==> src/rtl/cacheline_adaptor.sv <==
// Bridges a line-wide cache pmem port to a narrow burst memory port by
// splitting each line transfer into LINE_W/BURST_W beats.
module cacheline_adaptor #(
    parameter int LINE_W  = 256,
    parameter int BURST_W = 64,
    parameter int ADDR_W  = 32
) (
    input  logic                clk,
    input  logic                reset_n,
    input  logic [LINE_W-1:0]   line_i,
    output logic [LINE_W-1:0]   line_o,
    input  logic [ADDR_W-1:0]   address_i,
    input  logic                read_i,
    input  logic                write_i,
    output logic                resp_o,
    input  logic [BURST_W-1:0]  burst_i,
    output logic [BURST_W-1:0]  burst_o,
    output logic [ADDR_W-1:0]   address_o,
    output logic                read_o,
    output logic                write_o,
    input  logic                resp_i
);

    localparam int BEATS = LINE_W / BURST_W;
    localparam int CNT_W = (BEATS > 1) ? $clog2(BEATS) : 1;
    localparam int OFF_W = $clog2(LINE_W / 8);
    localparam logic [CNT_W-1:0]  LAST_BEAT  = CNT_W'(BEATS - 1);
    localparam logic [ADDR_W-1:0] ALIGN_MASK = {ADDR_W{1'b1}} << OFF_W;

    typedef enum logic [1:0] {IDLE, READ, WRITE, DONE} state_t;

    state_t             state;
    logic [CNT_W-1:0]   cnt;
    logic [LINE_W-1:0]  line_buf;

    always_ff @(posedge clk or negedge reset_n) begin
        if (!reset_n) begin
            state     <= IDLE;
            cnt       <= '0;
            line_buf  <= '0;
            line_o    <= '0;
            address_o <= '0;
            read_o    <= 1'b0;
            write_o   <= 1'b0;
            resp_o    <= 1'b0;
        end else begin
            resp_o <= 1'b0;
            case (state)
                IDLE: begin
                    if (read_i) begin
                        address_o <= address_i & ALIGN_MASK;
                        cnt       <= '0;
                        read_o    <= 1'b1;
                        state     <= READ;
                    end else if (write_i) begin
                        address_o <= address_i & ALIGN_MASK;
                        line_buf  <= line_i;
                        cnt       <= '0;
                        write_o   <= 1'b1;
                        state     <= WRITE;
                    end
                end
                // Stalled cycles (resp_i low) leave data and counter untouched.
                READ: begin
                    if (resp_i) begin
                        line_o[int'(cnt)*BURST_W +: BURST_W] <= burst_i;
                        if (cnt == LAST_BEAT) begin
                            cnt    <= '0;
                            read_o <= 1'b0;
                            resp_o <= 1'b1;
                            state  <= DONE;
                        end else begin
                            cnt <= cnt + 1'b1;
                        end
                    end
                end
                WRITE: begin
                    if (resp_i) begin
                        if (cnt == LAST_BEAT) begin
                            cnt     <= '0;
                            write_o <= 1'b0;
                            resp_o  <= 1'b1;
                            state   <= DONE;
                        end else begin
                            cnt <= cnt + 1'b1;
                        end
                    end
                end
                DONE: begin
                    state <= IDLE;
                end
                default: begin
                    state <= IDLE;
                end
            endcase
        end
    end

    // Write data follows the counter directly so each beat is ready the cycle it is strobed.
    always_comb begin
        burst_o = '0;
        if (state == WRITE) begin
            burst_o = line_buf[int'(cnt)*BURST_W +: BURST_W];
        end
    end

endmodule

==> config.mk <==
export PLATFORM = ihp-sg13g2
export DESIGN_NAME = cacheline_adaptor
export DESIGN_NICKNAME = d
export VERILOG_FILES = /design/src/rtl/cacheline_adaptor.sv
export SDC_FILE = /design/constraint.sdc
export NUM_CORES = 1
export LEC_CHECK = 0
export CAP_MARGIN = 20
export CORE_MARGIN = 20
export CORE_UTILIZATION = 63
export CTS_BUF_LIST = sg13g2_buf_8
export DETAILED_ROUTE_END_ITERATION = 7
export DONT_BUFFER_PORTS = 1
export PLACE_DENSITY = 0.83
export SLEW_MARGIN = 20
export SYNTH_ARGS = -nofsm -noshare
export SYNTH_HDL_FRONTEND = slang
export SYNTH_SLANG_ARGS = --single-unit
==> constraint.sdc <==
create_clock -name clk -period 1.6 [get_ports clk]
set_input_delay 0.48 -clock clk [delete_from_list [all_inputs] [get_ports clk]]
set_output_delay 0.48 -clock clk [all_outputs]
set_load 0.1 [all_outputs]
==> flow_summary.yaml, run 1 <==
setup_path:
  critPathMaxFanout: 7
  path_class: "reg2out"
  rr_startpoint: "state[1]"
  start_kind: "flop"
  timing.reg2reg.setup_slack_ns: 0.09
  critPathArrivalTime_ns: 1.27
  cp.required_ns: 1.12
  reg2reg_depth: 8
  r2r_end: "line_o[137]"
  worstSetupEndpointType: "output port"
min_path:
  hp-start: "read_i"
  hold_path.class: "in2reg"
  hold_path_depth: 2
  worstHoldEndpoint: "state[0]"
placement:
  port_buffers: 0
  pre_cts_ws_ns: -0.116
  dp_hpwl_mm: 67.7
  place_congestion: 0.667
floorplan:
  start_util: 0.639
  die_h_um: 296
  well_tap_count: 0
  io_pins: 712
  rows: 67
  die_w_um: 296
  core_area_mm2: 0.0648
  dieArea_mm2: 0.0879
clocking:
  cts_sinks: 546
  cts-buffers-inserted: 86
  path_clk_slew_ns: 0.03
  insertion_delay_ns: 0.35
  ctsHoldBuffers: 0
  cts_buffer_depth: 3
  h-tree-depth: 4
  cts_tree: "built"
  root_buffer: "buf_8"
timing:
  hold_viol: 0
  setup_violations: 64
  holdWs_ns: 0.250
  rsz0062_at_grt: "yes"
  worst_pin_slew_ns: 0.550
  tns_ns: -6.85
  drv_fanout: 3
  fin_crit_sh: 1.10
  period_needed_ns: 1.75
  final_max_slew_viol_count: 0
  relSlewSlack: 0.781
  finalClockSkew_ns: 0.00849
  max_clock_freq_mhz: 571
  setup_ws_ns: -0.152
route:
  route.detailed.drc: 0
  vias: 11800
  ant_nets: 0
  wl_metal3_mm: 42.2
  drt-metal2-wl_mm: 44.2
  wl_metal4_mm: 1.54
  wl_per_cell_um: 55.8
  drtIter0Drc: 699
  dr.pass1.iters: 4
  vias_per_cell: 7.51
  routed_wl_mm: 88.0
power_and_ir_drop:
  pwr-share-comb: 0.178
  p_leak_uw: 1.61
  p_clk_frac: 0.126
  p_sw_frac: 0.361
  power_density_mw_per_mm2: 1340
  p_seq_frac: 0.696
  vdd.ir_drop.worst_v: 0.0110
  finalPower_uw: 62300
  cellInternalPower_uw: 39800
  p_sw_uw: 22500
grt:
  antenna_found_initial: 0
  grt_use_total: 0.125
  grt_max_degree: 547
  grt_pass1_vias: 12800
  grt_pass1_wl_mm: 122
  grt_overflow: 0
final_layout:
  area_growth_pct: 12.0
  multiInputGateArea_mm2: 0.0131
  nFillCells: 2295
  nets: 1923
  utilization: 0.716
  antenna_cells: 0
  final-seq-area_mm2: 0.0268
  drive_gt1_frac: 0.185
yosys:
  synth-seq-cells: 546
  netlist-cell-type-count: 25
  synth_sequential_area_ratio: 0.646
  synth_top_area_cell: "dfrbpq_1"
  synthCells: 1341
  ys.warnings.count: 1
  yosys.area.top_type_share: 0.646
  syn_area_mm2: 0.0414
  syn_area_per_cell_um2: 30.9
  synth_area_leaders: "dfrbpq_1 (65%), mux2_1 (24%), mux4_1 (5.9%), buf_8 (2.2%), and2_1 (1.4%)"
status:
  status: "complete, but fails checks"
  violations: "fanout limit, setup timing"
flow_run:
  cap_viol_max_count: 0
[final cells by class]
| type | count | share of cell area |
|---|---|---|
| Sequential cell | 546 | 0.577 |
| Multi-Input combinational cell | 694 | 0.283 |
| Timing Repair Buffer | 227 | 0.0895 |
| Clock buffer | 97 | 0.0493 |
| Tie cell | 5 | 0.000782 |
| Inverter | 6 | 0.000704 |
| Clock inverter | 1 | 0.000391 |
[registers in the layout, indices dropped and copies added (netlist names)]
signal and cells:
cnt 2, line_o 256, address_o 27, write_o 1, read_o 1, state 2
line_buf 256, resp_o 1
[per-stage QoR]
stage,cells,area [um^2]
floorplan,1345,41500
global placement,1459,43100
detailed placement,1461,43100
CTS,1566,45900
global route,1576,46400
finish,1576,46400
[critical path: stages (launching register included)]
cell      delay (ns)
dfrbpq_2        0.20
buf_8           0.11
buf_16          0.09
buf_16          0.07
mux4_1          0.23
and2_1          0.10
buf_8           0.11
[cell families (layout without fill, tap and decap cells)]
| group | Yosys count | in the layout | synth area share |
|---|---|---|---|
| AO/OA/AOI/OAI | 6 | 6 | 0.00153 |
| XOR/XNOR | 1 | 1 | 0.000350 |
| buffers and inverters | 100 | 331 | 0.0380 |
| flip-flops | 546 | 546 | 0.646 |
| multiplexers | 604 | 604 | 0.295 |
| other | 1 | 5 | 0.000175 |
| AND/OR/NAND/NOR | 83 | 83 | 0.0190 |
[timing repair]
| item | in CTS | in global routing |
|---|---|---|
| setup endpoints to repair | 64 | 268 |
| gates resized for setup | 52 | 31 |
| setup buffers | 7 | 8 |
| pin swaps | 17 | 13 |
| gates cloned | 0 | 1 |
[per-layer routing]
metal,vias up,track usage,share of wire
Metal5,-,0,0.000045
Metal4,2,0.00427,0.018
Metal3,162,0.212,0.48
Metal2,5845,0.293,0.50
Metal1,5833,-,-
[power groups by stage]
stage,sequential (uW),clock (uW),combinational (uW)
floorplan,41700,0,8700
finish,43400,7860,11100
detailed placement,43500,0,10100
global route,43900,8290,11700
global placement,43400,0,9730
CTS,43500,7830,10600
[layout by cell type, fill, tap and decap left out, types with 2 or more instances in the layout]
cell / n
buf_8: 194
mux4_1: 64
nand3_1: 2
mux2_1: 540
o21ai_1: 2
nand2b_1: 2
nand2_1: 2
nor3_2: 4
buf_1: 52
buf_4: 23
dfrbpq_2: 4
buf_2: 37
buf_16: 18
and2_2: 6
and2_1: 60
tielo: 5
a22oi_1: 2
dfrbpq_1: 542
inv_1: 6
[synth_stat cells, drive strengths merged]
cell and instances:
a21oi 1, a221oi 1, a22oi 2, and2 66
and3 1, buf 94, dfrbpq 546, inv 6
mux2 540, mux4 64, nand2 3, nand2b 2
nand3 2, nand3b 1, nor2 1, nor2b 2
nor3 4, o21ai 2, or2 1, tielo 1
xor2 1
[how the worst max path moves through the flow]
stage	to	cells past startpoint	from
2_1_floorplan	burst_o[24]	5	cnt[0]
3_3_place_gp	line_o[34]	0	reset_n
3_5_place_dp	line_o[165]	0	reset_n
4_1_cts	burst_o[34]	5	cnt[0]
5_1_grt	burst_o[43]	6	state[1]
6_report	burst_o[2]	6	cnt[0]
No activity file was read; power rests on OpenSTA's default activity.
==> run 2, diff against run 1 <==
SETUP_SLACK_MARGIN = 0.1   (was unset)
==> run 2 against run 1 <==
Against the previous run: the run still ends with fanout limit, setup timing unresolved; routed wire length increased by 4.4%; worst hold slack got worse by 0.0029 ns; critical path depth unchanged; critical endpoint is now burst_o[14]; largest power group unchanged; highest routed layer unchanged.
==> flow_summary.yaml, run 2 (synthesized netlist as in run 1, its figures left out) <==
status:
  status: "complete, but fails checks"
  violations: "fanout limit, setup timing"
timing:
  relSlewSlack: 0.779
  setup_ws_ns: -0.148
  hold_viol: 0
  rsz0062_at_grt: "yes"
  max_clock_freq_mhz: 572
  period_needed_ns: 1.75
  finalClockSkew_ns: 0.00855
  fin_crit_sh: 1.09
  drv_fanout: 4
  worst_pin_slew_ns: 0.553
  setup_violations: 64
  final_max_slew_viol_count: 0
setup_path:
  max_stage_delay_ns: 0.22
  crit_slowest_cell: "mux4_1"
  worstSetupEndpointType: "output port"
  crit_start: "cnt[0]"
  crit_cells: 6
  critPathArrivalTime_ns: 1.27
  cp.required_ns: 1.12
  reg2reg_depth: 10
  timing.reg2reg.setup_slack_ns: 0.17
  path_delay_family: "buffers and inverters"
  r2r_end: "line_o[202]"
  rr_startpoint: "cnt[0]"
  crit_buf_inv: 4
  crit_end: "burst_o[14]"
  critPathMaxFanout: 8
  crit_chain: "buf_16, buf_16, buf_16, mux4_1, and2_2, buf_16"
  cp_common_cell: "buf_16"
  path_class: "reg2out"
  start_kind: "flop"
route:
  dr.pass1.iters: 5
  wl_per_cell_um: 58.2
  drt-metal2-wl_mm: 46.0
  wl_metal3_mm: 43.6
  ant_nets: 0
  routed_wl_mm: 91.8
  drtIter0Drc: 803
  vias_per_cell: 7.80
  vias: 12300
  dr.max_layer_used: "Metal5"
  wl_metal4_mm: 2.10
  route.detailed.drc: 0
grt:
  grt_pass1_vias: 13100
  grt_pass1_wl_mm: 127
  grt_max_degree: 547
  antenna_found_initial: 0
  grt_overflow: 0
  grt_use_total: 0.132
floorplan:
  die_w_um: 296
  rows: 67
  well_tap_count: 0
  io_pins: 712
  start_util: 0.639
  core_area_mm2: 0.0648
  die_h_um: 296
  dieArea_mm2: 0.0879
clocking:
  cts_sinks: 546
  h-tree-depth: 4
  cts_tree: "built"
  root_buffer: "buf_8"
  ctsHoldBuffers: 0
  cts-buffers-inserted: 86
  insertion_delay_ns: 0.36
  cts_buffer_depth: 3
  path_clk_slew_ns: 0.03
final_layout:
  drive_gt1_frac: 0.226
  final_common_cell: "dfrbpq_1"
  layout_common_cells: "dfrbpq_1 (542), mux2_1 (540), buf_8 (150)"
  area_growth_pct: 15.6
  reg_top3: "line_buf x256, line_o x256, address_o x27"
  antenna_cells: 0
  nets: 1923
power_and_ir_drop:
  p_seq_frac: 0.692
  p_clk_frac: 0.125
  p_sw_uw: 22800
  pwr-share-comb: 0.183
  p_sw_frac: 0.362
  power_density_mw_per_mm2: 1310
  finalPower_uw: 62800
  p_leak_uw: 1.59
  vdd.ir_drop.worst_v: 0.0145
  cellInternalPower_uw: 40100
placement:
  dp_hpwl_mm: 70.3
  pre_cts_ws_ns: -0.0948
  place_congestion: 0.681
  port_buffers: 0
flow_run:
  cap_viol_max_count: 0
min_path:
  hold_path.class: "in2async"
run 2: layout make-up:
type,count,area [um^2]
Inverter,6,34.5
Sequential cell,546,26800
Clock buffer,97,2290
Fill cell,2123,16900
Tie cell,5,36.3
Multi-Input combinational cell,694,13200
Timing Repair Buffer,227,5560
Clock inverter,3,21.8
run 2: metal layers:
layer / up-vias / track usage
Metal1: 5845 / -
Metal2: 6235 / 0.313
Metal3: 223 / 0.219
Metal4: 4 / 0.00340
Metal5: - / 0
run 2: worst min path at each step:
| stage | end | from | cells after the start | slack, ns |
|---|---|---|---|---|
| 6_report | address_o[8] | reset_n | 0 | 0.25 |
| 5_1_grt | line_o[140] | burst_i[12] | 1 | 0.18 |
| 4_1_cts | line_o[241] | burst_i[49] | 1 | 0.20 |
| 3_5_place_dp | line_buf[120] | line_buf[120] | 1 | 0.31 |
| 3_3_place_gp | line_buf[93] | line_buf[93] | 1 | 0.31 |
| 2_1_floorplan | line_buf[64] | line_buf[64] | 1 | 0.30 |
run 2: stage by stage:
stage	util	hold slack [ns]	instance area (um^2)	setup TNS, ns	instances
2_1_floorplan	-	0.299	41600	0	1345
3_3_place_gp	0.692	0.308	44800	0	1460
3_5_place_dp	0.692	0.309	44800	-7.77	1460
4_1_cts	0.736	0.201	47700	-10.30	1570
5_1_grt	0.739	0.180	47900	-13.44	1578
6_report	0.739	0.247	47900	-7.22	1578
run 2: worst reg2reg max path: stages, from the launching register on:
cell	delay, ns
dfrbpq_2	0.21
buf_16	0.09
buf_2	0.09
buf_16	0.08
buf_2	0.11
inv_2	0.06
nor3_2	0.12
buf_8	0.13
buf_8	0.10
buf_1	0.13
mux2_1	0.19
run 2: what timing repair did:
item	in CTS	in global routing
pin swaps	32	2
resized for setup	50	8
gates cloned	0	2
setup buffers	10	5
setup endpoints to repair	137	350
run 2: power by group through the flow:
stage	clock, uW	combinational, uW	sequential (uW)
after global placement	0	10100	43300
after detailed placement	0	10500	43600
final	7860	11500	43500
after floorplan	0	8760	41700
after CTS	7820	11200	43500
after global routing	8280	12100	43900
==> run 3, diff against run 2 <==
ABC_AREA = 1   (was unset)
==> run 3 against run 2 <==
Against the previous run: die area grew 4.1%; the flow still finishes with violations (fanout limit, setup timing); power grew 3.0%; first-iteration DRC count rose to 2.6 times the previous value; sequential share of layout area shrank 3.2 points; highest routed layer unchanged; combinational power rose by 24%; synthesized cell count grew 79%; core utilization grew 1.5 points; non-clock buffer count grew 178; clock skew increased by 0.012 ns; final area increased by 6.1%.
==> flow_summary.yaml, run 3 <==
status:
  status: "complete, but fails checks"
  violations: "fanout limit, setup timing"
yosys:
  netlist-cell-type-count: 26
  syn_area_mm2: 0.0434
  synth_comb_area_leader: "compound AO/OA/AOI/OAI gates"
  synth_sequential_area_ratio: 0.616
  yosys.area.top_type_share: 0.616
  synthCells: 2395
  synth_ff_type: "dfrbpq_1"
  synth_most_common_cell: "dfrbpq_1"
  synth_top_area_cell: "dfrbpq_1"
  synth-compound-area-share: 0.151
  synthTopCellsByCount: "dfrbpq_1 (546), nand2_1 (342), inv_1 (329)"
  synth-simple-area-share: 0.104
  synth_xor_area_frac: 0.000669
  ys.warnings.count: 1
  synth-seq-cells: 546
  syn_area_per_cell_um2: 18.1
  synth_area_leaders: "dfrbpq_1 (62%), o21ai_1 (6.7%), a21oi_1 (6.5%), nand2_1 (5.7%), nor2_1 (4.3%)"
  synth_mux_area_frac: 0.0113
final_layout:
  layout_common_cells: "dfrbpq_1 (544), inv_1 (328), o21ai_1 (320)"
  final_area_mm2: 0.0508
  fin_cells: 2736
  drive_gt1_frac: 0.219
  utilization: 0.755
  reg_top3: "line_buf x256, line_o x256, address_o x27"
  nets: 3082
  area_growth_pct: 17.1
  nFillCells: 2371
  antenna_cells: 0
  final_common_cell: "dfrbpq_1"
route:
  dr.pass1.iters: 5
  wl_metal4_mm: 9.31
  drtIter0Drc: 2112
  routed_wl_mm: 116
  wl_metal3_mm: 49.4
  drt-metal2-wl_mm: 57.3
  route.detailed.drc: 0
  wl_per_cell_um: 42.5
  vias: 19800
  ant_nets: 0
  vias_per_cell: 7.23
clocking:
  ctsHoldBuffers: 0
  insertion_delay_ns: 0.36
  root_buffer: "buf_8"
  path_clk_slew_ns: 0.04
  h-tree-depth: 4
  cts_sinks: 546
  cts-buffers-inserted: 86
  cts_tree: "built"
  cts_buffer_depth: 3
setup_path:
  start_kind: "flop"
  critPathArrivalTime_ns: 1.43
  path_class: "reg2out"
  crit_buf_inv: 5
  crit_chain: "buf_1, nor2_2, buf_8, buf_16, buf_16, a22oi_1, a21oi_2, buf_8"
  max_stage_delay_ns: 0.20
  worstSetupEndpointType: "output port"
  crit_slowest_cell: "dfrbpq_2"
  cp.required_ns: 1.12
  critPathMaxFanout: 6
  path_delay_family: "buffers and inverters"
grt:
  grt_max_degree: 547
  antenna_found_initial: 1
  grt_use_total: 0.146
  grt_pass1_vias: 18300
  grt_overflow: 0
  grt_pass1_wl_mm: 153
floorplan:
  core_area_mm2: 0.0674
  io_pins: 712
  die_h_um: 302
  die_w_um: 302
  start_util: 0.644
  rows: 68
  dieArea_mm2: 0.0915
  well_tap_count: 0
placement:
  placedCellCount: 2561
  port_buffers: 0
  placed_area_mm2: 0.0447
  place_congestion: 0.656
  dp_hpwl_mm: 78.3
min_path:
  hold_path.class: "in2reg"
flow_run:
  cap_viol_max_count: 0
power_and_ir_drop:
  vdd.ir_drop.worst_v: 0.0159
  p_leak_uw: 1.55
  power_density_mw_per_mm2: 1270
timing:
  holdWs_ns: 0.235
  relSlewSlack: 0.790
  drv_fanout: 3
  period_needed_ns: 1.91
  finalClockSkew_ns: 0.0210
  tns_ns: -41.74
  rsz0062_at_grt: "yes"
  final_max_slew_viol_count: 0
  max_clock_freq_mhz: 524
  setup_ws_ns: -0.308
  fin_crit_sh: 1.19
  hold_viol: 0
  setup_violations: 193
  worst_pin_slew_ns: 0.526
## run 3: changes by cell type in the layout (fill, tap and decap cells not counted), moves of 64 or more
cell / before / now
a21oi_2: 0 / 128
nor2_1: 0 / 209
buf_8: 150 / 220
buf_1: 46 / 152
inv_1: 5 / 328
nand2_1: 2 / 284
o21ai_1: 2 / 320
mux4_1: 64 / 0
a21oi_1: 1 / 192
mux2_1: 540 / 27
## run 3: what timing repair did
| action | in CTS | in global routing |
|---|---|---|
| setup buffers | 39 | 35 |
| setup endpoints to repair | 69 | 554 |
| gates resized for setup | 207 | 222 |
| cloned | 0 | 1 |
| pin swaps | 45 | 38 |
## run 3: kinds of logic (layout without fill, tap and decap cells)
logic type      after synthesis  count (layout)
simple gates                616             616
compound gates              705             705
flops                       546             546
other cells                   1               5
xor+xnor                      2               2
buf+inv                     498             835
mux                          27              27
## run 3: path summary, 6_finish.rpt
kind	start	to	slack (ns)	cells after the start
max	cnt[0]	burst_o[40]	-0.31	8
min	line_i[42]	line_buf[42]	0.23	2
max reg2reg	cnt[0]	line_o[238]	-0.31	19
min reg2reg	line_buf[241]	line_buf[241]	0.29	2
max in group asynchronous	reset_n	line_buf[196]	0.38	1
min in group asynchronous	reset_n	line_buf[178]	0.24	0
## run 3: layout make-up
class,count,area (um^2),share of cell area
Sequential cell,546,26800,0.526
Multi-Input combinational cell,1350,12600,0.249
Timing Repair Buffer,405,7280,0.143
Clock buffer,97,2290,0.0450
Inverter,331,1820,0.0358
Tie cell,5,36.3,0.000714
Clock inverter,2,16.3,0.000321
## run 3: worst register-to-register path, stage delays in order, from the launching register on
cell and delay, ns:
dfrbpq_2 0.21, nand2_2 0.05, buf_1 0.07, buf_1 0.06, buf_1 0.07, buf_1 0.07
buf_2 0.08, buf_1 0.07, buf_2 0.07, buf_2 0.07, buf_1 0.07, buf_1 0.07
buf_2 0.08, buf_2 0.08, nor2b_2 0.08, nand2_2 0.09, buf_16 0.11, buf_16 0.11
buf_16 0.09, o21ai_1 0.14
## run 3: layer usage
layer   track usage  part of all wire
Metal2        0.363              0.49
Metal3        0.227              0.42
Metal4       0.0103             0.080
Metal5            0            0.0028
## run 3: metrics by stage
step           setup slack [ns]  power, uW
3_3_place_gp             0.0193      53000
4_1_cts                  -0.234      62800
5_1_grt                  -0.391      66400
6_report                 -0.308      64700
3_5_place_dp            -0.0982      53800
2_1_floorplan            -0.152      49100
## run 3: power breakdown
group	internal, uW	switching, uW
Combinational	5890	8410
Clock	4460	3560
Sequential	27200	15200
